This design was run with a modified .lib file in place of the original IHP SG13G2 PDK's. Gate delays, capacitances and power were changed (see the excerpt below), so these are not the results of the original IHP SG13G2. The PDK's .lef, .gds and wire RC files are unchanged.

**src/rtl/cdb_arbiter.sv**
```systemverilog
// -----------------------------------------------------------------------------
// cdb_arbiter
//   Common-data-bus arbiter. Merges N_CH result producers (ALU, LSB, MUL/DIV...)
//   onto one registered broadcast bus for ROB/RS/LSB/RF. Each channel has its
//   own FIFO, and grants rotate round-robin starting at rr_ptr. A branch
//   mispredict (br_flag) flushes every buffered result.
//
//   Optional feature macro: CDB_ARB_BYPASS_EN
//     defined   : an empty channel with a valid input is eligible in the same
//                 cycle. If it is granted, the input goes straight to the
//                 output registers (1-cycle latency). If it is not granted, the
//                 input is pushed into the FIFO as usual.
//     undefined : every result passes through its FIFO (minimum latency 2).
//
// Ports
//   clk, rst        clock, asynchronous active-low reset
//   en              ready; low freezes all state and ignores src_en_i
//   br_flag         mispredict flush (priority over push and pop)
//   src_en_i        per-channel result valid
//   src_q_i         per-channel ROB tag (channel k at [k*ROB_W +: ROB_W])
//   src_v_i         per-channel result value
//   src_cbr_i       per-channel branch-taken flag
//   src_cbt_i       per-channel branch target
//   src_full_o      per-channel backpressure (count >= FIFO_DEP-1), combinational
//   cdb_en_o        broadcast valid
//   cdb_q_o/v_o/cbr_o/cbt_o  broadcast payload
//   cdb_ch_o        granted channel index (debug)
//   ovf_o           sticky: a push hit a full FIFO
// -----------------------------------------------------------------------------
module cdb_arbiter #(
  parameter int N_CH     = 2,
  parameter int FIFO_DEP = 4,
  parameter int ROB_W    = 4,
  parameter int DAT_W    = 32,
  localparam int CH_W    = (N_CH > 1) ? $clog2(N_CH) : 1
) (
  input  logic                    clk,
  input  logic                    rst,
  input  logic                    en,
  input  logic                    br_flag,
  input  logic [N_CH-1:0]         src_en_i,
  input  logic [N_CH*ROB_W-1:0]   src_q_i,
  input  logic [N_CH*DAT_W-1:0]   src_v_i,
  input  logic [N_CH-1:0]         src_cbr_i,
  input  logic [N_CH*DAT_W-1:0]   src_cbt_i,
  output logic [N_CH-1:0]         src_full_o,
  output logic                    cdb_en_o,
  output logic [ROB_W-1:0]        cdb_q_o,
  output logic [DAT_W-1:0]        cdb_v_o,
  output logic                    cdb_cbr_o,
  output logic [DAT_W-1:0]        cdb_cbt_o,
  output logic [CH_W-1:0]         cdb_ch_o,
  output logic                    ovf_o
);

  localparam int PTR_W = $clog2(FIFO_DEP);
  localparam int CNT_W = PTR_W + 1;

  typedef struct packed {
    logic [ROB_W-1:0] q;
    logic [DAT_W-1:0] v;
    logic             cbr;
    logic [DAT_W-1:0] cbt;
  } entry_t;

  entry_t            mem    [N_CH][FIFO_DEP];
  logic [PTR_W-1:0]  wr_ptr [N_CH];
  logic [PTR_W-1:0]  rd_ptr [N_CH];
  logic [CNT_W-1:0]  count  [N_CH];
  logic [CH_W-1:0]   rr_ptr;

  entry_t            src_ent [N_CH];
  logic [N_CH-1:0]   byp_ok;
  logic [N_CH-1:0]   eligible;
  logic [N_CH-1:0]   push;
  logic [N_CH-1:0]   pop;
  logic [N_CH-1:0]   wr_acc;
  logic [N_CH-1:0]   drop;
  logic              gnt_vld;
  logic [CH_W-1:0]   gnt_ch;
  logic [CH_W-1:0]   rr_nxt;
  entry_t            gnt_ent;
  logic              advance;

  // State only moves when enabled and not flushing.
  assign advance = en && !br_flag;

  // Unpack the flat input buses and derive per-channel eligibility.
  always_comb begin
    for (int k = 0; k < N_CH; k++) begin
      src_ent[k].q   = src_q_i[k*ROB_W +: ROB_W];
      src_ent[k].v   = src_v_i[k*DAT_W +: DAT_W];
      src_ent[k].cbr = src_cbr_i[k];
      src_ent[k].cbt = src_cbt_i[k*DAT_W +: DAT_W];
`ifdef CDB_ARB_BYPASS_EN
      byp_ok[k]      = (count[k] == '0) && src_en_i[k];
`else
      byp_ok[k]      = 1'b0;
`endif
      eligible[k]    = (count[k] != '0) || byp_ok[k];
      src_full_o[k]  = count[k] >= CNT_W'(FIFO_DEP - 1);
    end
  end

  // Round-robin search: first eligible channel at rr_ptr, rr_ptr+1, ... mod N_CH.
  always_comb begin
    int idx;
    gnt_vld = 1'b0;
    gnt_ch  = '0;
    idx     = 0;
    for (int i = 0; i < N_CH; i++) begin
      idx = int'(rr_ptr) + i;
      if (idx >= N_CH) idx = idx - N_CH;
      if (!gnt_vld && eligible[idx]) begin
        gnt_vld = 1'b1;
        gnt_ch  = CH_W'(idx);
      end
    end
    rr_nxt = (int'(gnt_ch) == N_CH - 1) ? '0 : gnt_ch + CH_W'(1);
  end

  // Per-channel push/pop decisions. A bypass-granted input never enters the
  // FIFO. A push into a FIFO holding FIFO_DEP entries is dropped even if the
  // same FIFO is popped this cycle.
  always_comb begin
    for (int k = 0; k < N_CH; k++) begin
      push[k]   = src_en_i[k] && !(gnt_vld && int'(gnt_ch) == k && byp_ok[k]);
      pop[k]    = advance && gnt_vld && int'(gnt_ch) == k && (count[k] != '0);
      drop[k]   = advance && push[k] && (count[k] == CNT_W'(FIFO_DEP));
      wr_acc[k] = advance && push[k] && (count[k] != CNT_W'(FIFO_DEP));
    end
    gnt_ent = byp_ok[gnt_ch] ? src_ent[gnt_ch] : mem[gnt_ch][rd_ptr[gnt_ch]];
  end

  // NOTE: FIFO storage is deliberately left out of reset; the counts alone
  // define validity, so stale payload is never observed.
  always_ff @(posedge clk) begin
    for (int k = 0; k < N_CH; k++) begin
      if (wr_acc[k]) mem[k][wr_ptr[k]] <= src_ent[k];
    end
  end

  // NOTE: all state below uses non-blocking assignments so every register
  // samples the pre-edge values computed by the combinational blocks above.
  always_ff @(posedge clk or negedge rst) begin
    if (!rst) begin
      for (int k = 0; k < N_CH; k++) begin
        wr_ptr[k] <= '0;
        rd_ptr[k] <= '0;
        count[k]  <= '0;
      end
      rr_ptr    <= '0;
      cdb_en_o  <= 1'b0;
      cdb_q_o   <= '0;
      cdb_v_o   <= '0;
      cdb_cbr_o <= 1'b0;
      cdb_cbt_o <= '0;
      cdb_ch_o  <= '0;
      ovf_o     <= 1'b0;
    end else if (en) begin
      if (br_flag) begin
        // Flush: drop buffered and same-cycle results, restart rotation at 0.
        for (int k = 0; k < N_CH; k++) begin
          wr_ptr[k] <= '0;
          rd_ptr[k] <= '0;
          count[k]  <= '0;
        end
        rr_ptr   <= '0;
        cdb_en_o <= 1'b0;
      end else begin
        for (int k = 0; k < N_CH; k++) begin
          if (wr_acc[k]) wr_ptr[k] <= wr_ptr[k] + PTR_W'(1);
          if (pop[k])    rd_ptr[k] <= rd_ptr[k] + PTR_W'(1);
          count[k] <= count[k] + CNT_W'(wr_acc[k]) - CNT_W'(pop[k]);
        end
        if (|drop) ovf_o <= 1'b1;
        if (gnt_vld) begin
          cdb_en_o  <= 1'b1;
          cdb_q_o   <= gnt_ent.q;
          cdb_v_o   <= gnt_ent.v;
          cdb_cbr_o <= gnt_ent.cbr;
          cdb_cbt_o <= gnt_ent.cbt;
          cdb_ch_o  <= gnt_ch;
          rr_ptr    <= rr_nxt;
        end else begin
          cdb_en_o  <= 1'b0;
        end
      end
    end
  end

endmodule

```
**config.mk**
```make
export PLATFORM = ihp-sg13g2
export DESIGN_NAME = cdb_arbiter
export DESIGN_NICKNAME = d
export VERILOG_FILES = /design/src/rtl/cdb_arbiter.sv
export SDC_FILE = /design/constraint.sdc
export NUM_CORES = 1
export LEC_CHECK = 0
export ABC_CLOCK_PERIOD_IN_PS = 2200
export BUFFER_PORTS_ARGS = -buffer_cell sg13g2_buf_2
export CAP_MARGIN = 20
export CORE_MARGIN = 20
export CORE_UTILIZATION = 45
export DETAILED_ROUTE_END_ITERATION = 12
export GPL_TIMING_DRIVEN = 0
export LIB_FILES = /design/modified/sg13g2_stdcell_typ_1p20V_25C.lib
export SLEW_MARGIN = 25
export SYNTH_ARGS = -nofsm -noshare
export SYNTH_HDL_FRONTEND = slang
export SYNTH_SLANG_ARGS = --single-unit
```
**constraint.sdc**
```tcl
create_clock -name clk -period 2.2 [get_ports clk]
set_clock_uncertainty 0.1 [all_clocks]
set_input_delay 0.22 -clock clk [delete_from_list [all_inputs] [get_ports clk]]
set_output_delay 0.22 -clock clk [all_outputs]
set_load 0.02 [all_outputs]
```
**ihp-sg13g2_excerpts/config.mk**
```make
# From ihp-sg13g2/config.mk (excerpt)
# The design's config.mk overrides what is set with ?=.
export DONT_USE_CELLS += \
sg13g2_lgcp_1 \
sg13g2_sighold \
sg13g2_slgcp_1 \
sg13g2_dfrbp_2
export MIN_ROUTING_LAYER    ?= Metal2
export MAX_ROUTING_LAYER    ?= Metal5
```
**ihp-sg13g2_excerpts/tech.lef**
```lef
# From ihp-sg13g2/lef/sg13g2_tech.lef (excerpt)
LAYER Metal2
  TYPE ROUTING ;
  DIRECTION VERTICAL ;
  PITCH 0.48 ;
  WIDTH 0.20 ;
END Metal2
LAYER Metal3
  TYPE ROUTING ;
  DIRECTION HORIZONTAL ;
  PITCH 0.42 ;
  WIDTH 0.20 ;
END Metal3
LAYER Metal4
  TYPE ROUTING ;
  DIRECTION VERTICAL ;
  PITCH 0.48 ;
  WIDTH 0.20 ;
END Metal4
LAYER Metal5
  TYPE ROUTING ;
  DIRECTION HORIZONTAL ;
  PITCH 0.42 ;
  WIDTH 0.20 ;
END Metal5
# From ihp-sg13g2/lef/sg13g2_stdcell.lef (excerpt)
SITE CoreSite
  CLASS CORE ;
  SIZE 0.48 BY 3.78 ;
END CoreSite
```
**ihp-sg13g2_excerpts/setRC.tcl**
```tcl
# From ihp-sg13g2/setRC.tcl (excerpt)
# Resistance in kohm and capacitance in pF, per um of wire. Final timing uses extracted values instead.
set_layer_rc -layer Metal2 -resistance 2.53519E-03 -capacitance 1.69121E-04
set_layer_rc -layer Metal3 -resistance 1.54329E-03 -capacitance 1.82832E-04
set_layer_rc -layer Metal4 -resistance 6.31424E-04 -capacitance 1.66454E-04
set_layer_rc -layer Metal5 -resistance 6.84051E-04 -capacitance 8.57431E-05
set_wire_rc -signal -resistance 2.07259E-03 -capacitance 1.73072E-04
set_wire_rc -clock -resistance 2.48603E-03 -capacitance 1.44812E-04
```
**ihp-sg13g2_excerpts/modified/cells.lib**
```liberty
/* modified .lib (not the original values) */
/* An excerpt, not the whole library; the values are the modified ones that the flow read. Cells:
   for some kinds of gate, the type with the most total area after synthesis (run 1). Some cells of
   the worst setup path after synthesis (run 1) are included. Delay tables are given for some arcs
   of that path, cut to the rows and columns near its slews and loads. Of an arc's conditions, only
   those that set its delay on the path are kept. Further tables are examples, with their first few
   index points only. Other cells, attributes and tables are omitted. */
/* /design/modified/sg13g2_stdcell_typ_1p20V_25C.lib (modified) */
library (sg13g2_stdcell_typ_1p20V_25C) {
  delay_model : table_lookup;
  capacitive_load_unit (1,pf);
  leakage_power_unit : "1pW";
  time_unit : "1ns";
  voltage_unit : "1V";
  input_threshold_pct_fall : 50;
  input_threshold_pct_rise : 50;
  nom_voltage : 1.2;
  output_threshold_pct_fall : 50;
  output_threshold_pct_rise : 50;
  slew_lower_threshold_pct_fall : 20;
  slew_lower_threshold_pct_rise : 20;
  slew_upper_threshold_pct_fall : 80;
  slew_upper_threshold_pct_rise : 80;
  power_lut_template (POWER_7x7ds1) {
    variable_1 : input_transition_time;
    variable_2 : total_output_net_capacitance;
  }
  lu_table_template (TIMING_DELAY_7x7ds1) {
    variable_1 : input_net_transition;
    variable_2 : total_output_net_capacitance;
  }
  power_lut_template (passive_POWER_7x1ds1) {
    variable_1 : input_transition_time;
  }
  cell (sg13g2_a21o_1) {
    area : 12.7008;
    pin (X) {
      direction : "output";
      function : "((A1*A2)+B1)";
      timing () {
        related_pin : "B1";
        timing_sense : positive_unate;
        timing_type : combinational;
        when : "(A1 * !A2)";
        cell_fall (TIMING_DELAY_7x7ds1) {
          index_1 ("0.0966, 0.174, 0.3294");
          index_2 ("0.001, 0.0234, 0.039");
          values ( \
            "0.225492, 0.345064, 0.411794", \
            "0.268931, 0.391298, 0.458383", \
            "0.33265, 0.459319, 0.526928" \
          );
        }
      }
    }
    pin (A1) {
      direction : "input";
      capacitance : 0.00282628;
      rise_capacitance : 0.00281838;
      fall_capacitance : 0.0028342;
    }
    pin (A2) {
      direction : "input";
      capacitance : 0.00291963;
      rise_capacitance : 0.00296545;
      fall_capacitance : 0.00287381;
    }
    pin (B1) {
      direction : "input";
      capacitance : 0.0027369;
      rise_capacitance : 0.0028038;
      fall_capacitance : 0.00267;
    }
  }
  cell (sg13g2_a21oi_1) {
    area : 9.072;
    cell_leakage_power : 127.069;
    pin (Y) {
      direction : "output";
      function : "!((A1*A2)+B1)";
    }
    pin (A1) {
      direction : "input";
      capacitance : 0.00313448;
      rise_capacitance : 0.00310536;
      fall_capacitance : 0.0031636;
    }
    pin (A2) {
      direction : "input";
      capacitance : 0.00317147;
      rise_capacitance : 0.00321965;
      fall_capacitance : 0.00312329;
    }
    pin (B1) {
      direction : "input";
      capacitance : 0.00299342;
      rise_capacitance : 0.00306675;
      fall_capacitance : 0.0029201;
    }
  }
  cell (sg13g2_and4_1) {
    area : 14.5152;
    cell_leakage_power : 162.543;
    pin (X) {
      direction : "output";
      function : "(A*B*C*D)";
      timing () {
        related_pin : "A";
        timing_sense : positive_unate;
        timing_type : combinational;
        cell_rise (TIMING_DELAY_7x7ds1) {
          index_1 ("0.0186, 0.0966");
          index_2 ("0.001, 0.0234");
          values ( \
            "0.197982, 0.342171", \
            "0.250316, 0.395699" \
          );
        }
      }
    }
    pin (A) {
      direction : "input";
      capacitance : 0.00225128;
      rise_capacitance : 0.00223858;
      fall_capacitance : 0.00226398;
    }
    pin (B) {
      direction : "input";
      capacitance : 0.002371;
      rise_capacitance : 0.00240375;
      fall_capacitance : 0.00233824;
    }
    pin (C) {
      direction : "input";
      capacitance : 0.00236663;
      rise_capacitance : 0.00240822;
      fall_capacitance : 0.00232504;
    }
    pin (D) {
      direction : "input";
      capacitance : 0.00237419;
      rise_capacitance : 0.00242475;
      fall_capacitance : 0.00232362;
    }
  }
  cell (sg13g2_buf_16) {
    area : 45.36;
    pin (X) {
      direction : "output";
      function : "A";
      timing () {
        related_pin : "A";
        timing_sense : positive_unate;
        timing_type : combinational;
        cell_fall (TIMING_DELAY_7x7ds1) {
          index_1 ("0.0186, 0.0966, 0.174");
          index_2 ("0.001, 0.3744");
          values ( \
            "0.0921594, 0.189158", \
            "0.146229, 0.245116", \
            "0.182129, 0.283998" \
          );
        }
      }
    }
    pin (A) {
      direction : "input";
      capacitance : 0.0165384;
      rise_capacitance : 0.0168157;
      fall_capacitance : 0.0162611;
    }
  }
  cell (sg13g2_buf_8) {
    area : 23.5872;
    cell_leakage_power : 588.787;
    pin (X) {
      direction : "output";
      function : "A";
      internal_power () {
        related_pin : "A";
        rise_power (POWER_7x7ds1) {
          index_1 ("0.0186, 0.0966, 0.174");
          index_2 ("0.001, 0.1872, 0.312");
          values ( \
            "0.0524065, 0.0584002, 0.0587034", \
            "0.0513742, 0.0555216, 0.0569556", \
            "0.0520193, 0.0546535, 0.054981" \
          );
        }
      }
    }
    pin (A) {
      direction : "input";
      capacitance : 0.00830881;
      rise_capacitance : 0.00844758;
      fall_capacitance : 0.00817004;
    }
  }
  cell (sg13g2_dfrbpq_1) {
    area : 48.9888;
    cell_leakage_power : 592.199;
    pin (Q) {
      direction : "output";
      function : "IQ";
      timing () {
        related_pin : "CLK";
        timing_sense : non_unate;
        timing_type : rising_edge;
        cell_rise (TIMING_DELAY_7x7ds1) {
          index_1 ("0.0186, 0.0966");
          index_2 ("0.001, 0.0234, 0.039");
          values ( \
            "0.178196, 0.252574, 0.301954", \
            "0.221027, 0.29606, 0.345573" \
          );
        }
      }
    }
    pin (CLK) {
      direction : "input";
      capacitance : 0.00373907;
      rise_capacitance : 0.00400862;
      fall_capacitance : 0.00342459;
      internal_power () {
        rise_power (passive_POWER_7x1ds1) {
          index_1 ("0.0186, 0.0966");
          values ( \
            "0.00905838, 0.00874161" \
          );
        }
      }
    }
    pin (D) {
      direction : "input";
      capacitance : 0.00191649;
      rise_capacitance : 0.00190287;
      fall_capacitance : 0.00193012;
    }
    pin (RESET_B) {
      direction : "input";
      capacitance : 0.00686699;
      rise_capacitance : 0.0068804;
      fall_capacitance : 0.00685581;
    }
    ff (IQ,IQN) {
      clear : "RESET_B'";
      clocked_on : "CLK";
      next_state : "D";
    }
  }
  cell (sg13g2_inv_1) {
    area : 5.4432;
    cell_leakage_power : 47.8824;
    pin (Y) {
      direction : "output";
      function : "!(A)";
      timing () {
        related_pin : "A";
        timing_sense : negative_unate;
        timing_type : combinational;
        cell_rise (TIMING_DELAY_7x7ds1) {
          index_1 ("0.0186, 0.0966, 0.174");
          index_2 ("0.001, 0.0234");
          values ( \
            "0.0316696, 0.130741", \
            "0.0613434, 0.196164", \
            "0.0761673, 0.247986" \
          );
        }
      }
    }
    pin (A) {
      direction : "input";
      capacitance : 0.00266673;
      rise_capacitance : 0.00271486;
      fall_capacitance : 0.00261861;
    }
  }
  cell (sg13g2_mux2_1) {
    area : 18.144;
    cell_leakage_power : 177.364;
    pin (X) {
      direction : "output";
      function : "(!S*A0)+(S*A1)";
      timing () {
        related_pin : "S";
        timing_sense : negative_unate;
        timing_type : combinational;
        when : "(A0 * !A1)";
        cell_rise (TIMING_DELAY_7x7ds1) {
          index_1 ("0.0186, 0.0966");
          index_2 ("0.001, 0.0234");
          values ( \
            "0.137519, 0.219917", \
            "0.177147, 0.259669" \
          );
        }
      }
      internal_power () {
        related_pin : "S";
        rise_power (POWER_7x7ds1) {
          index_1 ("0.0186, 0.0966");
          index_2 ("0.001, 0.0234");
          values ( \
            "0.0122536, 0.0127674", \
            "0.0121303, 0.0126181" \
          );
        }
      }
    }
    pin (A0) {
      direction : "input";
      capacitance : 0.00261372;
      rise_capacitance : 0.00265363;
      fall_capacitance : 0.0025738;
    }
    pin (A1) {
      direction : "input";
      capacitance : 0.00271153;
      rise_capacitance : 0.00275129;
      fall_capacitance : 0.00267178;
    }
    pin (S) {
      direction : "input";
      capacitance : 0.00474729;
      rise_capacitance : 0.00479079;
      fall_capacitance : 0.00470379;
    }
  }
  cell (sg13g2_nand2_1) {
    area : 7.2576;
    cell_leakage_power : 85.3079;
    pin (Y) {
      direction : "output";
      function : "!(A*B)";
    }
    pin (A) {
      direction : "input";
      capacitance : 0.00349198;
      rise_capacitance : 0.00354244;
      fall_capacitance : 0.00344151;
    }
    pin (B) {
      direction : "input";
      capacitance : 0.00360353;
      rise_capacitance : 0.0037462;
      fall_capacitance : 0.00346084;
    }
  }
  cell (sg13g2_nand3b_1) {
    area : 12.7008;
    pin (Y) {
      direction : "output";
      function : "!(!A_N*B*C)";
      timing () {
        related_pin : "A_N";
        timing_sense : positive_unate;
        timing_type : combinational;
        cell_fall (TIMING_DELAY_7x7ds1) {
          index_1 ("0.0186, 0.0966");
          index_2 ("0.001, 0.0234");
          values ( \
            "0.101277, 0.284696", \
            "0.143253, 0.326697" \
          );
        }
      }
    }
    pin (A_N) {
      direction : "input";
      capacitance : 0.0026893;
      rise_capacitance : 0.00272555;
      fall_capacitance : 0.00265303;
    }
    pin (B) {
      direction : "input";
      capacitance : 0.00359744;
      rise_capacitance : 0.00372534;
      fall_capacitance : 0.00346953;
    }
    pin (C) {
      direction : "input";
      capacitance : 0.00361771;
      rise_capacitance : 0.00376449;
      fall_capacitance : 0.00347092;
    }
  }
  cell (sg13g2_nor2_2) {
    area : 10.8864;
    pin (Y) {
      direction : "output";
      function : "!(A+B)";
      timing () {
        related_pin : "B";
        timing_sense : negative_unate;
        timing_type : combinational;
        cell_rise (TIMING_DELAY_7x7ds1) {
          index_1 ("0.0186, 0.0966, 0.174");
          index_2 ("0.001, 0.0234");
          values ( \
            "0.0599475, 0.191682", \
            "0.0995589, 0.257157", \
            "0.119942, 0.311913" \
          );
        }
      }
    }
    pin (A) {
      direction : "input";
      capacitance : 0.00696398;
      rise_capacitance : 0.00690912;
      fall_capacitance : 0.00701885;
    }
    pin (B) {
      direction : "input";
      capacitance : 0.00672518;
      rise_capacitance : 0.00690134;
      fall_capacitance : 0.00654901;
    }
  }
  cell (sg13g2_nor2b_1) {
    area : 9.072;
    cell_leakage_power : 88.5754;
    pin (Y) {
      direction : "output";
      function : "!(A+!B_N)";
    }
    pin (A) {
      direction : "input";
      capacitance : 0.00350818;
      rise_capacitance : 0.00359686;
      fall_capacitance : 0.0034195;
    }
    pin (B_N) {
      direction : "input";
      capacitance : 0.00271912;
      rise_capacitance : 0.00275536;
      fall_capacitance : 0.00268289;
    }
  }
  cell (sg13g2_o21ai_1) {
    area : 9.072;
    cell_leakage_power : 100.046;
    pin (Y) {
      direction : "output";
      function : "!((A1+A2)*B1)";
      timing () {
        related_pin : "A1";
        timing_sense : negative_unate;
        timing_type : combinational;
        cell_rise (TIMING_DELAY_7x7ds1) {
          index_1 ("0.0186, 0.0966, 0.174");
          index_2 ("0.001, 0.0234, 0.039");
          values ( \
            "0.10962, 0.366748, 0.542814", \
            "0.156371, 0.419892, 0.596422", \
            "0.18677, 0.465375, 0.64255" \
          );
        }
      }
    }
    pin (A1) {
      direction : "input";
      capacitance : 0.00445045;
      rise_capacitance : 0.00457272;
      fall_capacitance : 0.00432817;
    }
    pin (A2) {
      direction : "input";
      capacitance : 0.00440959;
      rise_capacitance : 0.00465635;
      fall_capacitance : 0.00416283;
    }
    pin (B1) {
      direction : "input";
      capacitance : 0.00423671;
      rise_capacitance : 0.0043555;
      fall_capacitance : 0.00411792;
    }
  }
  cell (sg13g2_or3_1) {
    area : 12.7008;
    cell_leakage_power : 110.95;
    pin (X) {
      direction : "output";
      function : "(A+B+C)";
      timing () {
        related_pin : "A";
        timing_sense : positive_unate;
        timing_type : combinational;
        cell_rise (TIMING_DELAY_7x7ds1) {
          index_1 ("0.0186, 0.0966");
          index_2 ("0.001, 0.0234");
          values ( \
            "0.101354, 0.207549", \
            "0.165544, 0.272359" \
          );
        }
      }
    }
    pin (A) {
      direction : "input";
      capacitance : 0.00282771;
      rise_capacitance : 0.00283924;
      fall_capacitance : 0.00281619;
    }
    pin (B) {
      direction : "input";
      capacitance : 0.00275512;
      rise_capacitance : 0.00279517;
      fall_capacitance : 0.00271506;
    }
    pin (C) {
      direction : "input";
      capacitance : 0.00261936;
      rise_capacitance : 0.00272434;
      fall_capacitance : 0.00251439;
    }
  }
  cell (sg13g2_tiehi) {
    area : 7.2576;
    cell_leakage_power : 53.4208;
    pin (L_HI) {
      direction : "output";
      function : "1";
    }
  }
  cell (sg13g2_xnor2_1) {
    area : 14.5152;
    cell_leakage_power : 159.709;
    pin (Y) {
      direction : "output";
      function : "!(A^B)";
      timing () {
        related_pin : "A";
        timing_sense : non_unate;
        timing_type : combinational;
        cell_rise (TIMING_DELAY_7x7ds1) {
          index_1 ("0.0186, 0.0966");
          index_2 ("0.001, 0.0234");
          values ( \
            "0.055484, 0.190143", \
            "0.0835766, 0.222955" \
          );
        }
      }
    }
    pin (A) {
      direction : "input";
      capacitance : 0.00635262;
      rise_capacitance : 0.00639013;
      fall_capacitance : 0.00631512;
    }
    pin (B) {
      direction : "input";
      capacitance : 0.00574979;
      rise_capacitance : 0.00577386;
      fall_capacitance : 0.00572572;
    }
  }
}
```
# results with the modified .lib
-- Cells and area after synthesis (run 1), for the excerpt's cell types
- instances and area (cell ; number ; area (µm²)):
    dfrbpq_1 ; 639 ; 31303.8
    mux2_1 ; 555 ; 10069.9
    buf_8 ; 46 ; 1085.0
    o21ai_1 ; 81 ; 734.8
    a21oi_1 ; 76 ; 689.5
    nor2b_1 ; 70 ; 635.0
    nand2_1 ; 82 ; 595.1
    buf_16 ; 3 ; 136.1
    a21o_1 ; 8 ; 101.6
    nand3b_1 ; 7 ; 88.9
    xnor2_1 ; 4 ; 58.1
    or3_1 ; 4 ; 50.8
    inv_1 ; 4 ; 21.8
    nor2_2 ; 2 ; 21.8
    and4_1 ; 1 ; 14.5
    tiehi ; 1 ; 7.3
    types not in the excerpt (19) ; 275 ; 6533.6
    all cells ; 1858 ; 52147.6

-- Slew, load and delay along the worst setup path after synthesis (run 1)
OpenSTA, ideal clock, no wires.
- path kind: input to register
- input arrival: 0.2200 ns
- arcs (cell ; arc ; edge in and out ; input transition (ns) ; fanout ; load capacitance (pF) ; arc delay (ns) ; output arrival (ns)):
    buf_4 ; A to X ; fall to fall ; 0.0000 ; 5 ; 0.0128 ; 0.0900 ; 0.3100
    nand3b_1 ; A_N to Y ; fall to fall ; 0.0356 ; 2 ; 0.0084 ; 0.1709 ; 0.4809
    a21o_1 ; B1 to X ; fall to fall ; 0.1291 ; 1 ; 0.0082 ; 0.2824 ; 0.7633
    buf_8 ; A to X ; fall to fall ; 0.0814 ; 4 ; 0.0228 ; 0.1471 ; 0.9104
    nor2_2 ; B to Y ; fall to rise ; 0.0383 ; 3 ; 0.0146 ; 0.1538 ; 1.0642
    nand2_2 ; B to Y ; rise to fall ; 0.1653 ; 1 ; 0.0082 ; 0.1189 ; 1.1831
    buf_8 ; A to X ; fall to fall ; 0.0795 ; 6 ; 0.0571 ; 0.1636 ; 1.3467
    buf_16 ; A to X ; fall to fall ; 0.0560 ; 10 ; 0.0586 ; 0.1332 ; 1.4799
    buf_16 ; A to X ; fall to fall ; 0.0409 ; 10 ; 0.0470 ; 0.1197 ; 1.5996
    mux2_1 ; S to X ; fall to rise ; 0.0372 ; 1 ; 0.0019 ; 0.1503 ; 1.7498
- data arrival time: 1.7498 ns
- required time: 1.9629 ns
- setup slack: 0.2131 ns

# results with the modified .lib
==> impl_table.tex, run 1 <==
\begin{tabular}{lr}
\hline
Metric & Value \\
\hline
\multicolumn{2}{l}{\textbf{Status}} \\
\quad Outcome & finished, violations left \\
\quad Violations in the final reports & max-fanout violations, negative setup slack \\
\multicolumn{2}{l}{\textbf{Final layout}} \\
\quad Proportion of layout cells with a drive suffix above 1 & 23.3\% \\
\quad Area delta synth->final & 34.3\% \\
\quad Number of inserted diodes & 0 \\
\quad Number of nets in the layout & 3195 \\
\quad Final core occ & 61.2\% \\
\quad Count of fill cells added during filler insertion & 5240 \\
\quad Sequential cell area in the final layout & 31300 um\^{}2 \\
\quad Final cell count without fillers & 3050 \\
\quad Area taken by multi-input logic gates & 19200 um\^{}2 \\
\multicolumn{2}{l}{\textbf{Timing}} \\
\quad Max-Slew Margin vs Limit & 76.3\% \\
\quad Setup repair after global routing missed its margin & yes \\
\quad Total negative setup slack & -11.0 ps \\
\quad Final count of negative-setup-slack endpoints & 1 \\
\quad Slew at the pin closest to its max-slew limit & 594 ps \\
\quad Post-route minimum period & 2210 ps \\
\quad Final Worst Setup Slack & -11.0 ps \\
\quad Peak clock frequency supported by timing & 452 MHz \\
\quad Period utilisation layout & 101\% \\
\quad Final count of hold timing violations & 0 \\
\quad Final hold slack & 101 ps \\
\quad Final Max Slew Viols & 0 \\
\quad Number of max-fanout violations in the final report & 1 \\
\multicolumn{2}{l}{\textbf{Floorplanning}} \\
\quad Number of core rows & 89 \\
\quad Core box area & 114000 um\^{}2 \\
\quad Chip width & 380 um \\
\quad Tapcells & 0 \\
\quad Ports placed on the boundary & 218 \\
\quad Die Footprint & 145000 um\^{}2 \\
\quad Floorplan die height & 380 um \\
\quad Initial core utilization & 45.6\% \\
\multicolumn{2}{l}{\textbf{Synth}} \\
\quad Gate count of the mapped netlist & 1858 \\
\quad Share of Yosys cell area claimed by the top area cell type & 60.0\% \\
\quad Mean instance size in the synthesized netlist & 28.1 um\^{}2 \\
\quad Cell with the most instances after synthesis & sg13g2\_dfrbpq\_1 \\
\quad Number of warnings reported in the yosys synthesis log & 1 \\
\quad Yosys top cell by area & sg13g2\_dfrbpq\_1 \\
\quad Post-synth top flop & sg13g2\_dfrbpq\_1 \\
\quad Fraction of the yosys area taken by sequential cells & 60.0\% \\
\quad Post-synthesis cell type count & 35 \\
\quad Register bit total from synthesis & 639 \\
\quad Total standard cell area after synthesis & 52100 um\^{}2 \\
\quad Dominant cells by area after synthesis & sg13g2\_dfrbpq\_1 60\%, sg13g2\_mux2\_1 19\%, sg13g2\_mux4\_1 10\% \\
\quad Commonest cells post-synth & 639 x sg13g2\_dfrbpq\_1, 555 x sg13g2\_mux2\_1, 138 x sg13g2\_mux4\_1, 82 x sg13g2\_nand2\_1, 81 x sg13g2\_o21ai\_1 \\
\multicolumn{2}{l}{\textbf{Worst hold path}} \\
\quad Hold path depth & 3 \\
\quad Worst hold-check path type & in2reg \\
\quad Startpoint of the worst hold path & br\_flag \\
\multicolumn{2}{l}{\textbf{Drt}} \\
\quad Average detailed-routed wire length per instance & 37.1 um \\
\quad DRC violation count after routing & 0 \\
\quad Vias per cell & 5.87 \\
\quad Routed Wire Length & 113000 um \\
\quad Via count & 17.9k \\
\quad Antenna viol nets, final & 0 \\
\quad First-pass DRT Iterations & 4 \\
\quad Number of DRC markers in iteration 0 & 791 \\
\multicolumn{2}{l}{\textbf{Global route}} \\
\quad Pin count of the biggest net entering global routing & 17 \\
\quad Final global-route overflow total & 0 \\
\quad First-pass GRT wire length & 164000 um \\
\quad Overall track demand over capacity in global routing & 10.1\% \\
\quad Number of antenna violations at the first check in global routing & 0 \\
\quad Vias in the first global route & 19.9k \\
\multicolumn{2}{l}{\textbf{Setup path}} \\
\quad Critical-path cell list & buf\_16 -> nor3\_2 -> o21ai\_1 -> buf\_4 -> buf\_16 -> buf\_16 -> buf\_16 -> buf\_2 -> nor2b\_2 -> a21oi\_2 -> o21ai\_1 \\
\quad Depth of the most critical reg-to-reg path & 11 \\
\quad Largest incremental delay on the critical path & 240 ps \\
\quad Critical path launch point & count[5] \\
\quad Startpoint Class & flop \\
\quad Cell mode on critical path & sg13g2\_buf\_16 \\
\quad Library cell contributing the largest single delay on the critical path & sg13g2\_dfrbpq\_2 \\
\quad Termination of the worst setup path & cdb\_cbt\_o[29] \\
\quad Data arrival at the endpoint of the critical path & 2480 ps \\
\quad Cell count along the critical path & 11 \\
\quad End of the worst register-to-register path & cdb\_cbt\_o[29] \\
\quad Class of the most critical setup path & reg2reg \\
\quad Startpoint of the most critical register-to-register path & count[5] \\
\quad Top fanout value on the critical path & 7 \\
\quad Kind of cell adding the most delay to the critical path & buffers and inverters \\
\quad Required time at the worst-slack endpoint & 2470 ps \\
\quad R2R Setup Slk & -10 ps \\
\quad Combined buffer and inverter count along the critical path & 6 \\
\quad Crit path capture type & flop \\
\multicolumn{2}{l}{\textbf{Placement}} \\
\quad RD Place Congestion & 0.503 \\
\quad HPWL after DPL & 84500 um \\
\quad DP Cell Count & 2763 \\
\quad Worst setup slack after placement & -1780 ps \\
\quad Number of input and output port buffers inserted & 215 \\
\multicolumn{2}{l}{\textbf{Clock network}} \\
\quad Largest buffer count on any clock path & 3 \\
\quad Clock latency of the later-clocked register in the worst-skew pair & 540 ps \\
\quad Number of clock sinks seen by CTS & 639 \\
\quad TritonCTS clock tree & built \\
\quad Clock transition at path regs & 40 ps \\
\quad Max H-tree Level & 4 \\
\quad Clock root buffer & sg13g2\_buf\_16 \\
\quad Number of clock buffers inserted by TritonCTS & 97 \\
\multicolumn{2}{l}{\textbf{Pwr}} \\
\quad Power per cell area & 686 nW/um\^{}2 \\
\quad Leakage power total & 3150 nW \\
\quad Peak supply drop & 9560 uV \\
\multicolumn{2}{l}{\textbf{Run}} \\
\quad Number of maximum-capacitance constraint violations & 0 \\
\hline
\end{tabular}
[timing repair]
| item | CTS | global route |
|---|---|---|
| gates resized for setup | 438 | 104 |
| cloned | 0 | 0 |
| setup endpoints to repair | 590 | 399 |
| hold buffers | 139 | 0 |
| pin swaps | 36 | 29 |
| setup buffers | 43 | 23 |
| hold endpoints to repair | 553 | 0 |
[report_power, final]
part / internal (mW) / switching (mW)
clock network: 9.11 / 3.86
logic: 10.9 / 5.27
registers: 17.5 / 1.42
[metrics by stage]
| step | instance area, um^2 | total power [mW] |
|---|---|---|
| 5_1_grt | 70000 | 49.7 |
| 3_3_place_gp | 58100 | 31.3 |
| 2_1_floorplan | 56100 | 28.3 |
| 6_report | 70000 | 48.1 |
| 4_1_cts | 69200 | 47.7 |
| 3_5_place_dp | 59100 | 31.9 |
[kinds of logic (layout without fill, tap and decap cells)]
family	count (synthesis)	count (layout)	synth area share (%)
buf+inv	155	796	4.11
flops	639	639	60.0
mux	693	693	29.4
other cells	1	552	0.0139
compound gates	170	170	3.05
simple gates	195	195	3.27
xor+xnor	5	5	0.139
[flip-flops by register name (all words and copies together) (netlist names)]
name / cells
cdb_cbr_o: 1
cdb_cbt_o: 32
cdb_ch_o: 1
cdb_en_o: 1
cdb_q_o: 4
cdb_v_o: 32
count: 6
mem: 552
ovf_o: 1
rd_ptr: 4
rr_ptr: 1
wr_ptr: 4
[worst min-delay path by stage]
| stage | end | slack [ps] |
|---|---|---|
| 2_1_floorplan | cdb_cbr_o | 230 |
| 3_3_place_gp | mem[0][253] | 260 |
| 3_5_place_dp | mem[1][150] | 260 |
| 4_1_cts | rr_ptr | 30 |
| 5_1_grt | rr_ptr | 80 |
| 6_report | rr_ptr | 100 |
[worst reg2reg max path, delay by kind of cell (launching register included)]
kind	cells	stage delay [ps]
buffers and inverters	6	860
AO/OA/AOI/OAI	3	540
AND/OR/NAND/NOR	2	330
flip-flops	1	240
[cell type report]
class                      count  area share (%)
sequential                   639            44.7
multi-input combinational   1063            27.5
timing repair buffer         556            11.8
clock buffer                  98            6.31
tie                          552            5.72
buffer                       138            4.00
inverter                       4          0.0311
[layout by cell type, fill, tap and decap left out, types with 2 or more instances in the layout]
cell type,instances
sg13g2_buf_2,294
sg13g2_or2_1,3
sg13g2_xnor2_1,4
sg13g2_or3_1,4
sg13g2_dfrbpq_2,5
sg13g2_a21o_1,8
sg13g2_nand2_2,17
sg13g2_nand2b_1,3
sg13g2_dfrbpq_1,634
sg13g2_nand2_1,66
sg13g2_a21oi_2,51
sg13g2_buf_16,166
sg13g2_nand4_1,2
sg13g2_mux4_1,138
sg13g2_inv_1,4
sg13g2_buf_4,38
sg13g2_buf_1,75
sg13g2_nor2b_2,50
sg13g2_buf_8,80
sg13g2_nor2_2,4
sg13g2_a22oi_1,2
sg13g2_a21oi_1,27
sg13g2_o21ai_1,81
sg13g2_nand3_1,10
sg13g2_dlygate4sd3_1,139
sg13g2_nand3b_1,7
sg13g2_mux2_1,555
sg13g2_nor2b_1,20
sg13g2_nor3_2,4
sg13g2_tiehi,552
[layer usage]
layer | share of wire (%) | up-vias | global-route usage (%) | routed length (um)
Metal2 | 54 | 8392 | 24.7 | 61400
Metal1 | - | 9342 | - | -
Metal3 | 44 | 171 | 16.4 | 50300
Metal4 | 1.4 | 0 | 0.0669 | 1570
Metal5 | 0 | - | 0 | 0
Note: power is estimated with default switching activity, not from simulation.
==> inputs of run 2 (changes only) <==
--- a/config.mk
+++ b/config.mk
@@ -9,10 +9,11 @@
 export BUFFER_PORTS_ARGS = -buffer_cell sg13g2_buf_2
 export CAP_MARGIN = 20
 export CORE_MARGIN = 20
-export CORE_UTILIZATION = 45
+export CORE_UTILIZATION = 41
 export DETAILED_ROUTE_END_ITERATION = 12
 export GPL_TIMING_DRIVEN = 0
 export LIB_FILES = /design/modified/sg13g2_stdcell_typ_1p20V_25C.lib
+export SETUP_SLACK_MARGIN = 0.1
 export SLEW_MARGIN = 25
 export SYNTH_ARGS = -nofsm -noshare
 export SYNTH_HDL_FRONTEND = slang
# results with the modified .lib
==> run 2 against run 1 <==
Compared with the run above: the flow still finishes with violations (max-fanout violations, negative setup slack); worst hold slack better by 46 ps; sequential share of layout area is 2.8 points lower; register-to-register slack got worse by 120 ps; total power increased by 1.4%; final area up 6.7%; wire length rose by 5.0%; worst setup slack got worse by 120 ps; first-iteration DRC count up 3.4%; sequential cell count did not move; critical path type unchanged.
==> impl_table.tex, run 2 (same netlist as run 1, synthesis figures left out) <==
\begin{tabular}{lr}
\hline
Metric & Value \\
\hline
\multicolumn{2}{l}{\textbf{Pwr}} \\
\quad Relative contribution of combinational cells to total power & 34.6\% (+0.9 points) \\
\quad Net load switching power & 10.8 mW (+2.5\%) \\
\quad P\_int & 37.9 mW (+1.1\%) \\
\quad Register share of total power & 38.7\% (-0.6 points) \\
\quad Switching power share of the total & 22.2\% (+0.24 points) \\
\quad Leakage power total & 3620 nW (+15\%) \\
\quad Peak supply drop & 15600 uV (+64\%) \\
\quad Power per cell area & 652 nW/um\^{}2 (-5.0\%) \\
\quad Part of the total power dissipated in the clock network & 26.7\% (-0.3 points) \\
\multicolumn{2}{l}{\textbf{Final layout}} \\
\quad Post-route cell area & 74700 um\^{}2 (+6.7\%) \\
\quad Final core occ & 59.7\% (-1.6 points) \\
\quad Number of inserted diodes & 0 (unchanged) \\
\quad Count of fill cells added during filler insertion & 5735 (+9.4\%) \\
\quad Area delta synth->final & 43.3\% \\
\quad Number of nets in the layout & 3292 (+3.0\%) \\
\quad Most used cells in the layout excluding fill and tap cells & 637 x sg13g2\_dfrbpq\_1, 555 x sg13g2\_mux2\_1, 552 x sg13g2\_tiehi \\
\quad Most common cell after layout, fill and taps aside & sg13g2\_dfrbpq\_1 \\
\quad Number of flip-flops in the largest register & 552 (unchanged) \\
\quad Proportion of layout cells with a drive suffix above 1 & 25.5\% (+2.3 points) \\
\quad Final cell count without fillers & 3147 (+3.2\%) \\
\multicolumn{2}{l}{\textbf{Timing}} \\
\quad Setup repair after global routing missed its margin & yes \\
\quad Number of max-fanout violations in the final report & 1 (unchanged) \\
\quad Total negative setup slack & -3360 ps (-3350 ps) \\
\quad Peak clock frequency supported by timing & 428 MHz (-5.3\%) \\
\quad Final count of negative-setup-slack endpoints & 59 (+58) \\
\quad Final count of hold timing violations & 0 (unchanged) \\
\quad Period utilisation layout & 106\% (+5.6 points) \\
\quad Max-Slew Margin vs Limit & 73.9\% (-2.4 points) \\
\quad Final Worst Setup Slack & -135 ps (-124 ps) \\
\quad Post-route minimum period & 2340 ps (+124 ps) \\
\quad Slew at the pin closest to its max-slew limit & 655 ps (+61.4 ps) \\
\quad Final Max Slew Viols & 0 (unchanged) \\
\multicolumn{2}{l}{\textbf{Floorplanning}} \\
\quad Ports placed on the boundary & 218 (unchanged) \\
\quad Initial core utilization & 41.7\% (-4.0 points) \\
\quad Die Footprint & 157000 um\^{}2 (+8.7\%) \\
\quad Tapcells & 0 (unchanged) \\
\quad Core box area & 125000 um\^{}2 (+9.5\%) \\
\quad Chip width & 397 um (+4.3\%) \\
\quad Number of core rows & 93 (+4.5\%) \\
\quad Floorplan die height & 397 um (+4.3\%) \\
\multicolumn{2}{l}{\textbf{Setup path}} \\
\quad Critical path launch point & count[5] \\
\quad Top fanout value on the critical path & 8 (+1) \\
\quad End of the worst register-to-register path & cdb\_q\_o[2] \\
\quad Library cell contributing the largest single delay on the critical path & sg13g2\_dfrbpq\_1 \\
\quad Startpoint of the most critical register-to-register path & count[5] \\
\quad Cell mode on critical path & sg13g2\_buf\_16 \\
\quad Data arrival at the endpoint of the critical path & 2610 ps (+130 ps) \\
\quad Largest incremental delay on the critical path & 210 ps (-30 ps) \\
\quad Required time at the worst-slack endpoint & 2480 ps (about the same) \\
\quad Depth of the most critical reg-to-reg path & 13 (+2) \\
\quad Critical-path cell list & buf\_8 -> buf\_16 -> nor3\_2 -> o21ai\_1 -> buf\_4 -> buf\_16 -> buf\_16 -> buf\_16 -> buf\_16 -> buf\_1 -> nor2b\_1 -> a21oi\_2 -> o21ai\_1 \\
\quad Startpoint Class & flop \\
\quad Termination of the worst setup path & cdb\_q\_o[2] \\
\quad Class of the most critical setup path & reg2reg \\
\quad Crit path capture type & flop \\
\quad R2R Setup Slk & -140 ps (-120 ps) \\
\multicolumn{2}{l}{\textbf{Drt}} \\
\quad Number of DRC markers in iteration 0 & 818 (+3.4\%) \\
\quad Antenna viol nets, final & 0 (unchanged) \\
\quad Routed Wire Length & 119000 um (+5.0\%) \\
\quad Vias per cell & 5.86 (-0.23\%) \\
\quad First-pass DRT Iterations & 4 (unchanged) \\
\quad Average detailed-routed wire length per instance & 37.8 um (+1.8\%) \\
\quad Via count & 18.4k (+2.9\%) \\
\quad DRC violation count after routing & 0 (unchanged) \\
\multicolumn{2}{l}{\textbf{Global route}} \\
\quad Final global-route overflow total & 0 (unchanged) \\
\quad Vias in the first global route & 20.6k (+3.6\%) \\
\quad Number of antenna violations at the first check in global routing & 1 (+1) \\
\quad Pin count of the biggest net entering global routing & 17 (unchanged) \\
\quad First-pass GRT wire length & 171000 um (+4.3\%) \\
\quad Overall track demand over capacity in global routing & 9.60\% (-0.50 points) \\
\multicolumn{2}{l}{\textbf{Status}} \\
\quad Outcome & finished, violations left \\
\quad Violations in the final reports & max-fanout violations, negative setup slack \\
\multicolumn{2}{l}{\textbf{Clock network}} \\
\quad Clock root buffer & sg13g2\_buf\_16 \\
\quad Clock transition at path regs & 40 ps (about the same) \\
\quad Number of clock buffers inserted by TritonCTS & 97 (unchanged) \\
\quad Number of clock sinks seen by CTS & 639 (unchanged) \\
\quad TritonCTS clock tree & built \\
\quad Largest buffer count on any clock path & 3 (unchanged) \\
\quad Max H-tree Level & 4 (unchanged) \\
\quad Clock latency of the later-clocked register in the worst-skew pair & 530 ps (about the same) \\
\multicolumn{2}{l}{\textbf{Placement}} \\
\quad Cell area reported after detailed placement & 59100 um\^{}2 (about the same) \\
\quad RD Place Congestion & 0.517 (+2.7\%) \\
\quad DP Cell Count & 2762 (-0.036\%) \\
\quad Number of input and output port buffers inserted & 215 (unchanged) \\
\quad HPWL after DPL & 87100 um (+3.1\%) \\
\multicolumn{2}{l}{\textbf{Run}} \\
\quad Number of maximum-capacitance constraint violations & 0 (unchanged) \\
\multicolumn{2}{l}{\textbf{Worst hold path}} \\
\quad Worst hold-check path type & in2reg \\
\hline
\end{tabular}
==> run 2: cell types whose count changed in the layout (fill, tap and decap cells not counted), moves of 9 or more <==
cell / previous run / this run
sg13g2_a21oi_1: 27 / 10
sg13g2_a21oi_2: 51 / 68
sg13g2_buf_1: 75 / 109
sg13g2_buf_16: 166 / 261
sg13g2_buf_2: 294 / 253
sg13g2_buf_4: 38 / 20
sg13g2_buf_8: 80 / 106
sg13g2_nor2b_1: 20 / 11
sg13g2_nor2b_2: 50 / 59
==> run 2: critical path: cells and delay by family (launching register included) <==
family	cells	cell delay (ps)
buffers and inverters	8	1080
and+or+nand+nor	2	330
AOI/OAI and AO/OA	3	470
DFF	1	210
==> run 2: layer usage <==
| layer | vias up | routed length, um | GRT usage (%) |
|---|---|---|---|
| Metal1 | 9541 | - | - |
| Metal2 | 8685 | 65800 | 23.7 |
| Metal3 | 200 | 51500 | 15.4 |
| Metal4 | 6 | 1510 | 0.0557 |
| Metal5 | - | 48 | 0 |
==> run 2: per-stage QoR <==
stage / power [mW] / setup WS, ps / hold WS [ps]
4_1_cts: 48.0 / -170 / 2.25
2_1_floorplan: 28.3 / 213 / 231
3_3_place_gp: 31.3 / -867 / 262
6_report: 48.7 / -135 / 147
5_1_grt: 50.4 / -243 / 98.2
3_5_place_dp: 32.0 / -1930 / 263
==> run 2: layout make-up <==
cell class / count / area (um^2) / area share, %
Buffer: 132 / 3680 / 4.92
Multi-Input combinational cell: 1063 / 19400 / 25.9
Inverter: 4 / 21.8 / 0.0291
Sequential cell: 639 / 31300 / 41.9
Tie cell: 552 / 4010 / 5.36
Clock buffer: 98 / 4410 / 5.91
Timing Repair Buffer: 659 / 11900 / 15.9
==> run 2: power by group through the flow <==
| stage | clock, mW | sequential (mW) | combinational [mW] |
|---|---|---|---|
| final | 13.0 | 18.9 | 16.9 |
| after global routing | 13.5 | 19.2 | 17.7 |
| after CTS | 13.0 | 18.9 | 16.1 |
| after detailed placement | 0 | 19.0 | 13.0 |
| after global placement | 0 | 18.8 | 12.5 |
| after floorplan | 0 | 18.7 | 9.57 |
==> run 2: worst min path at each step <==
stage               depth (start not counted)           to  slack, ps   startpoint
finish                                      4        ovf_o        150  src_en_i[1]
global route                                4        ovf_o        100  src_en_i[1]
CTS                                         3     count[5]          2      br_flag
detailed placement                          1  mem[0][208]        260  mem[0][208]
global placement                            1  mem[0][270]        260  mem[0][270]
floorplan                                   0    cdb_cbr_o        230          rst
==> run 2: repair_timing <==
action                     CTS  global route
pin swaps                   52            52
resized for setup          661           238
setup endpoints to repair  613           590
setup buffers              115            72
hold buffers               139             1
hold endpoints to repair   553             2
==> inputs of run 3 (changes only) <==
==> constraint.sdc (replaced) <==
create_clock -name clk -period 2.2 [get_ports clk]
set_clock_uncertainty 0.1 [all_clocks]
set_input_delay 0 -clock clk [delete_from_list [all_inputs] [get_ports clk]]
set_output_delay 0 -clock clk [all_outputs]
set_load 0.02 [all_outputs]
# results with the modified .lib
==> run 3 against run 2 <==
Compared with the run above: the flow still finishes with violations (max-fanout violations, negative setup slack); count of clock-buffer cells in the layout is the same; largest cell class unchanged; critical path type unchanged; maximum frequency shrank 5.2%; total power grew 0.52%; via count shrank 0.11%; first-iteration DRC count grew 3.4%.
==> impl_table.tex, run 3 (same netlist as run 1, synthesis figures left out) <==
\begin{tabular}{lr}
\hline
Metric & Value \\
\hline
\multicolumn{2}{l}{\textbf{Clock network}} \\
\quad Clock root buffer & sg13g2\_buf\_16 \\
\quad Number of clock sinks seen by CTS & 639 (unchanged) \\
\quad TritonCTS clock tree & built \\
\quad Max H-tree Level & 4 (unchanged) \\
\quad Number of clock buffers inserted by TritonCTS & 97 (unchanged) \\
\quad Clock latency of the later-clocked register in the worst-skew pair & 530 ps (about the same) \\
\quad Clock transition at path regs & 40 ps (about the same) \\
\quad Largest buffer count on any clock path & 3 (unchanged) \\
\multicolumn{2}{l}{\textbf{Drt}} \\
\quad Amount of wire on Metal4 after detailed routing & 1470 um (-2.8\%) \\
\quad Via count & 18.4k (-0.11\%) \\
\quad Number of DRC markers in iteration 0 & 846 (+3.4\%) \\
\quad Average detailed-routed wire length per instance & 37.6 um (-0.35\%) \\
\quad DRC violation count after routing & 0 (unchanged) \\
\quad Antenna viol nets, final & 0 (unchanged) \\
\quad Routed Wire Length & 119000 um (about the same) \\
\quad First-pass DRT Iterations & 5 (+1) \\
\quad WL Metal3 & 51600 um (+0.13\%) \\
\quad Vias per cell & 5.82 (-0.56\%) \\
\quad Total routed wire length on the Metal2 layer & 65900 um (+0.17\%) \\
\multicolumn{2}{l}{\textbf{Timing}} \\
\quad Period utilisation layout & 112\% (+5.8 points) \\
\quad Slew at the pin closest to its max-slew limit & 612 ps (-43.4 ps) \\
\quad Setup repair after global routing missed its margin & yes \\
\quad Post-route minimum period & 2460 ps (+127 ps) \\
\quad Final count of negative-setup-slack endpoints & 220 (+270\%) \\
\quad Max-Slew Margin vs Limit & 75.6\% (+1.7 points) \\
\quad Final Max Slew Viols & 0 (unchanged) \\
\quad Number of max-fanout violations in the final report & 1 (unchanged) \\
\quad Total negative setup slack & -16480 ps (-13120 ps) \\
\quad Final Worst Setup Slack & -262 ps (-127 ps) \\
\quad Final count of hold timing violations & 0 (unchanged) \\
\quad Peak clock frequency supported by timing & 406 MHz (-5.2\%) \\
\multicolumn{2}{l}{\textbf{Floorplanning}} \\
\quad Ports placed on the boundary & 218 (unchanged) \\
\quad Tapcells & 0 (unchanged) \\
\quad Die Footprint & 157000 um\^{}2 (unchanged) \\
\quad Chip width & 397 um (unchanged) \\
\quad Floorplan die height & 397 um (unchanged) \\
\quad Initial core utilization & 41.7\% (unchanged) \\
\quad Core box area & 125000 um\^{}2 (unchanged) \\
\quad Number of core rows & 93 (unchanged) \\
\multicolumn{2}{l}{\textbf{Global route}} \\
\quad Vias in the first global route & 20.6k (+0.16\%) \\
\quad First-pass GRT wire length & 171000 um (+0.18\%) \\
\quad Final global-route overflow total & 0 (unchanged) \\
\quad Number of antenna violations at the first check in global routing & 2 (+1) \\
\quad Overall track demand over capacity in global routing & 9.61\% (+0.012 points) \\
\quad Pin count of the biggest net entering global routing & 17 (unchanged) \\
\multicolumn{2}{l}{\textbf{Setup path}} \\
\quad Crit path capture type & flop \\
\quad Data arrival at the endpoint of the critical path & 2730 ps (+120 ps) \\
\quad Startpoint Class & flop \\
\quad Required time at the worst-slack endpoint & 2470 ps (about the same) \\
\quad Depth of the most critical reg-to-reg path & 13 (unchanged) \\
\quad Class of the most critical setup path & reg2reg \\
\quad Top fanout value on the critical path & 8 (unchanged) \\
\multicolumn{2}{l}{\textbf{Placement}} \\
\quad Number of input and output port buffers inserted & 215 (unchanged) \\
\quad RD Place Congestion & 0.517 (unchanged) \\
\quad DP Cell Count & 2762 (unchanged) \\
\quad HPWL after DPL & 87100 um (unchanged) \\
\multicolumn{2}{l}{\textbf{Final layout}} \\
\quad Area taken by multi-input logic gates & 19300 um\^{}2 (-0.33\%) \\
\quad Most used cells in the layout excluding fill and tap cells & 638 x sg13g2\_dfrbpq\_1, 555 x sg13g2\_mux2\_1, 552 x sg13g2\_tiehi \\
\quad Number of inserted diodes & 0 (unchanged) \\
\quad Final cell count without fillers & 3161 (+0.44\%) \\
\quad Area delta synth->final & 44.5\% \\
\quad Sequential cell area in the final layout & 31300 um\^{}2 (about the same) \\
\quad Most common cell after layout, fill and taps aside & sg13g2\_dfrbpq\_1 \\
\quad Proportion of layout cells with a drive suffix above 1 & 25.1\% (-0.43 points) \\
\quad Number of nets in the layout & 3306 (+0.43\%) \\
\quad Number of flip-flops in the largest register & 552 (unchanged) \\
\quad Count of fill cells added during filler insertion & 5691 (-0.77\%) \\
\multicolumn{2}{l}{\textbf{Pwr}} \\
\quad Total power consumption of the routed design & 49.0 mW (+0.52\%) \\
\quad Leakage power total & 3590 nW (-0.58\%) \\
\quad Peak supply drop & 14300 uV (-8.8\%) \\
\quad Power per cell area & 650 nW/um\^{}2 (-0.32\%) \\
\multicolumn{2}{l}{\textbf{Status}} \\
\quad Outcome & finished, violations left \\
\quad Violations in the final reports & max-fanout violations, negative setup slack \\
\multicolumn{2}{l}{\textbf{Run}} \\
\quad Number of maximum-capacitance constraint violations & 0 (unchanged) \\
\multicolumn{2}{l}{\textbf{Worst hold path}} \\
\quad Worst hold-check path type & in2reg \\
\quad Hold path depth & 4 (unchanged) \\
\hline
\end{tabular}
run 3: repair_timing:
item | 4_1_cts | 5_1_grt
pin swaps | 51 | 64
setup endpoints to repair | 601 | 604
setup buffers | 115 | 95
hold buffers | 144 | 0
gates resized for setup | 656 | 276
cloned | 0 | 0
hold endpoints to repair | 560 | 0
run 3: through the flow:
stage,utilization (%),setup WS (ps),cell area [um^2],hold slack [ps]
after global routing,60.2,-336,75300,49.0
after global placement,46.4,-647,58100,179
after detailed placement,47.2,-1930,59100,187
after floorplan,-,241,56100,10.6
after CTS,58.0,-170,72700,8.99
final,60.2,-262,75300,133
run 3: final timing paths:
| path | startpoint | end | slack (ps) |
|---|---|---|---|
| min in group asynchronous | rst | cdb_v_o[26] | 320 |
| min | en | count[4] | 130 |
| max | count[2] | cdb_v_o[24] | -260 |
| max reg2reg | count[2] | cdb_v_o[24] | -260 |
| min reg2reg | cdb_v_o[8] | cdb_v_o[8] | 270 |
| max in group asynchronous | rst | rd_ptr[3] | 260 |
run 3: cell type report:
type	count	area share [%]
inverters	4	0.0289
multi-input cells	1063	25.6
flip-flops and latches	639	41.5
plain buffers	123	4.39
tie cells	552	5.32
repair buffers	682	17.2
clock buffers	98	5.86
run 3: critical path, cell delays in order, from the launching register on:
cell and delay [ps]:
sg13g2_dfrbpq_1 210, sg13g2_buf_8 120, sg13g2_or3_1 230, sg13g2_buf_2 140, sg13g2_o21ai_1 130, sg13g2_buf_4 300, sg13g2_buf_16 150, sg13g2_buf_16 130
sg13g2_buf_16 120, sg13g2_buf_16 120, sg13g2_buf_1 130, sg13g2_nor2b_2 90, sg13g2_a21oi_2 160, sg13g2_o21ai_1 160
run 3: layer usage:
layer / GRT usage (%) / vias to the layer above / part of all wire, %
Metal5: 0 / - / 0.014
Metal2: 23.6 / 8647 / 55
Metal3: 15.5 / 190 / 43
Metal1: - / 9572 / -
Metal4: 0.0557 / 2 / 1.2
run 3: report_power, final:
| group | internal, mW | switching [mW] |
|---|---|---|
| Combinational | 11.6 | 5.55 |
| Sequential | 17.4 | 1.40 |
| Clock | 9.10 | 3.85 |
| Total | 38.2 | 10.8 |
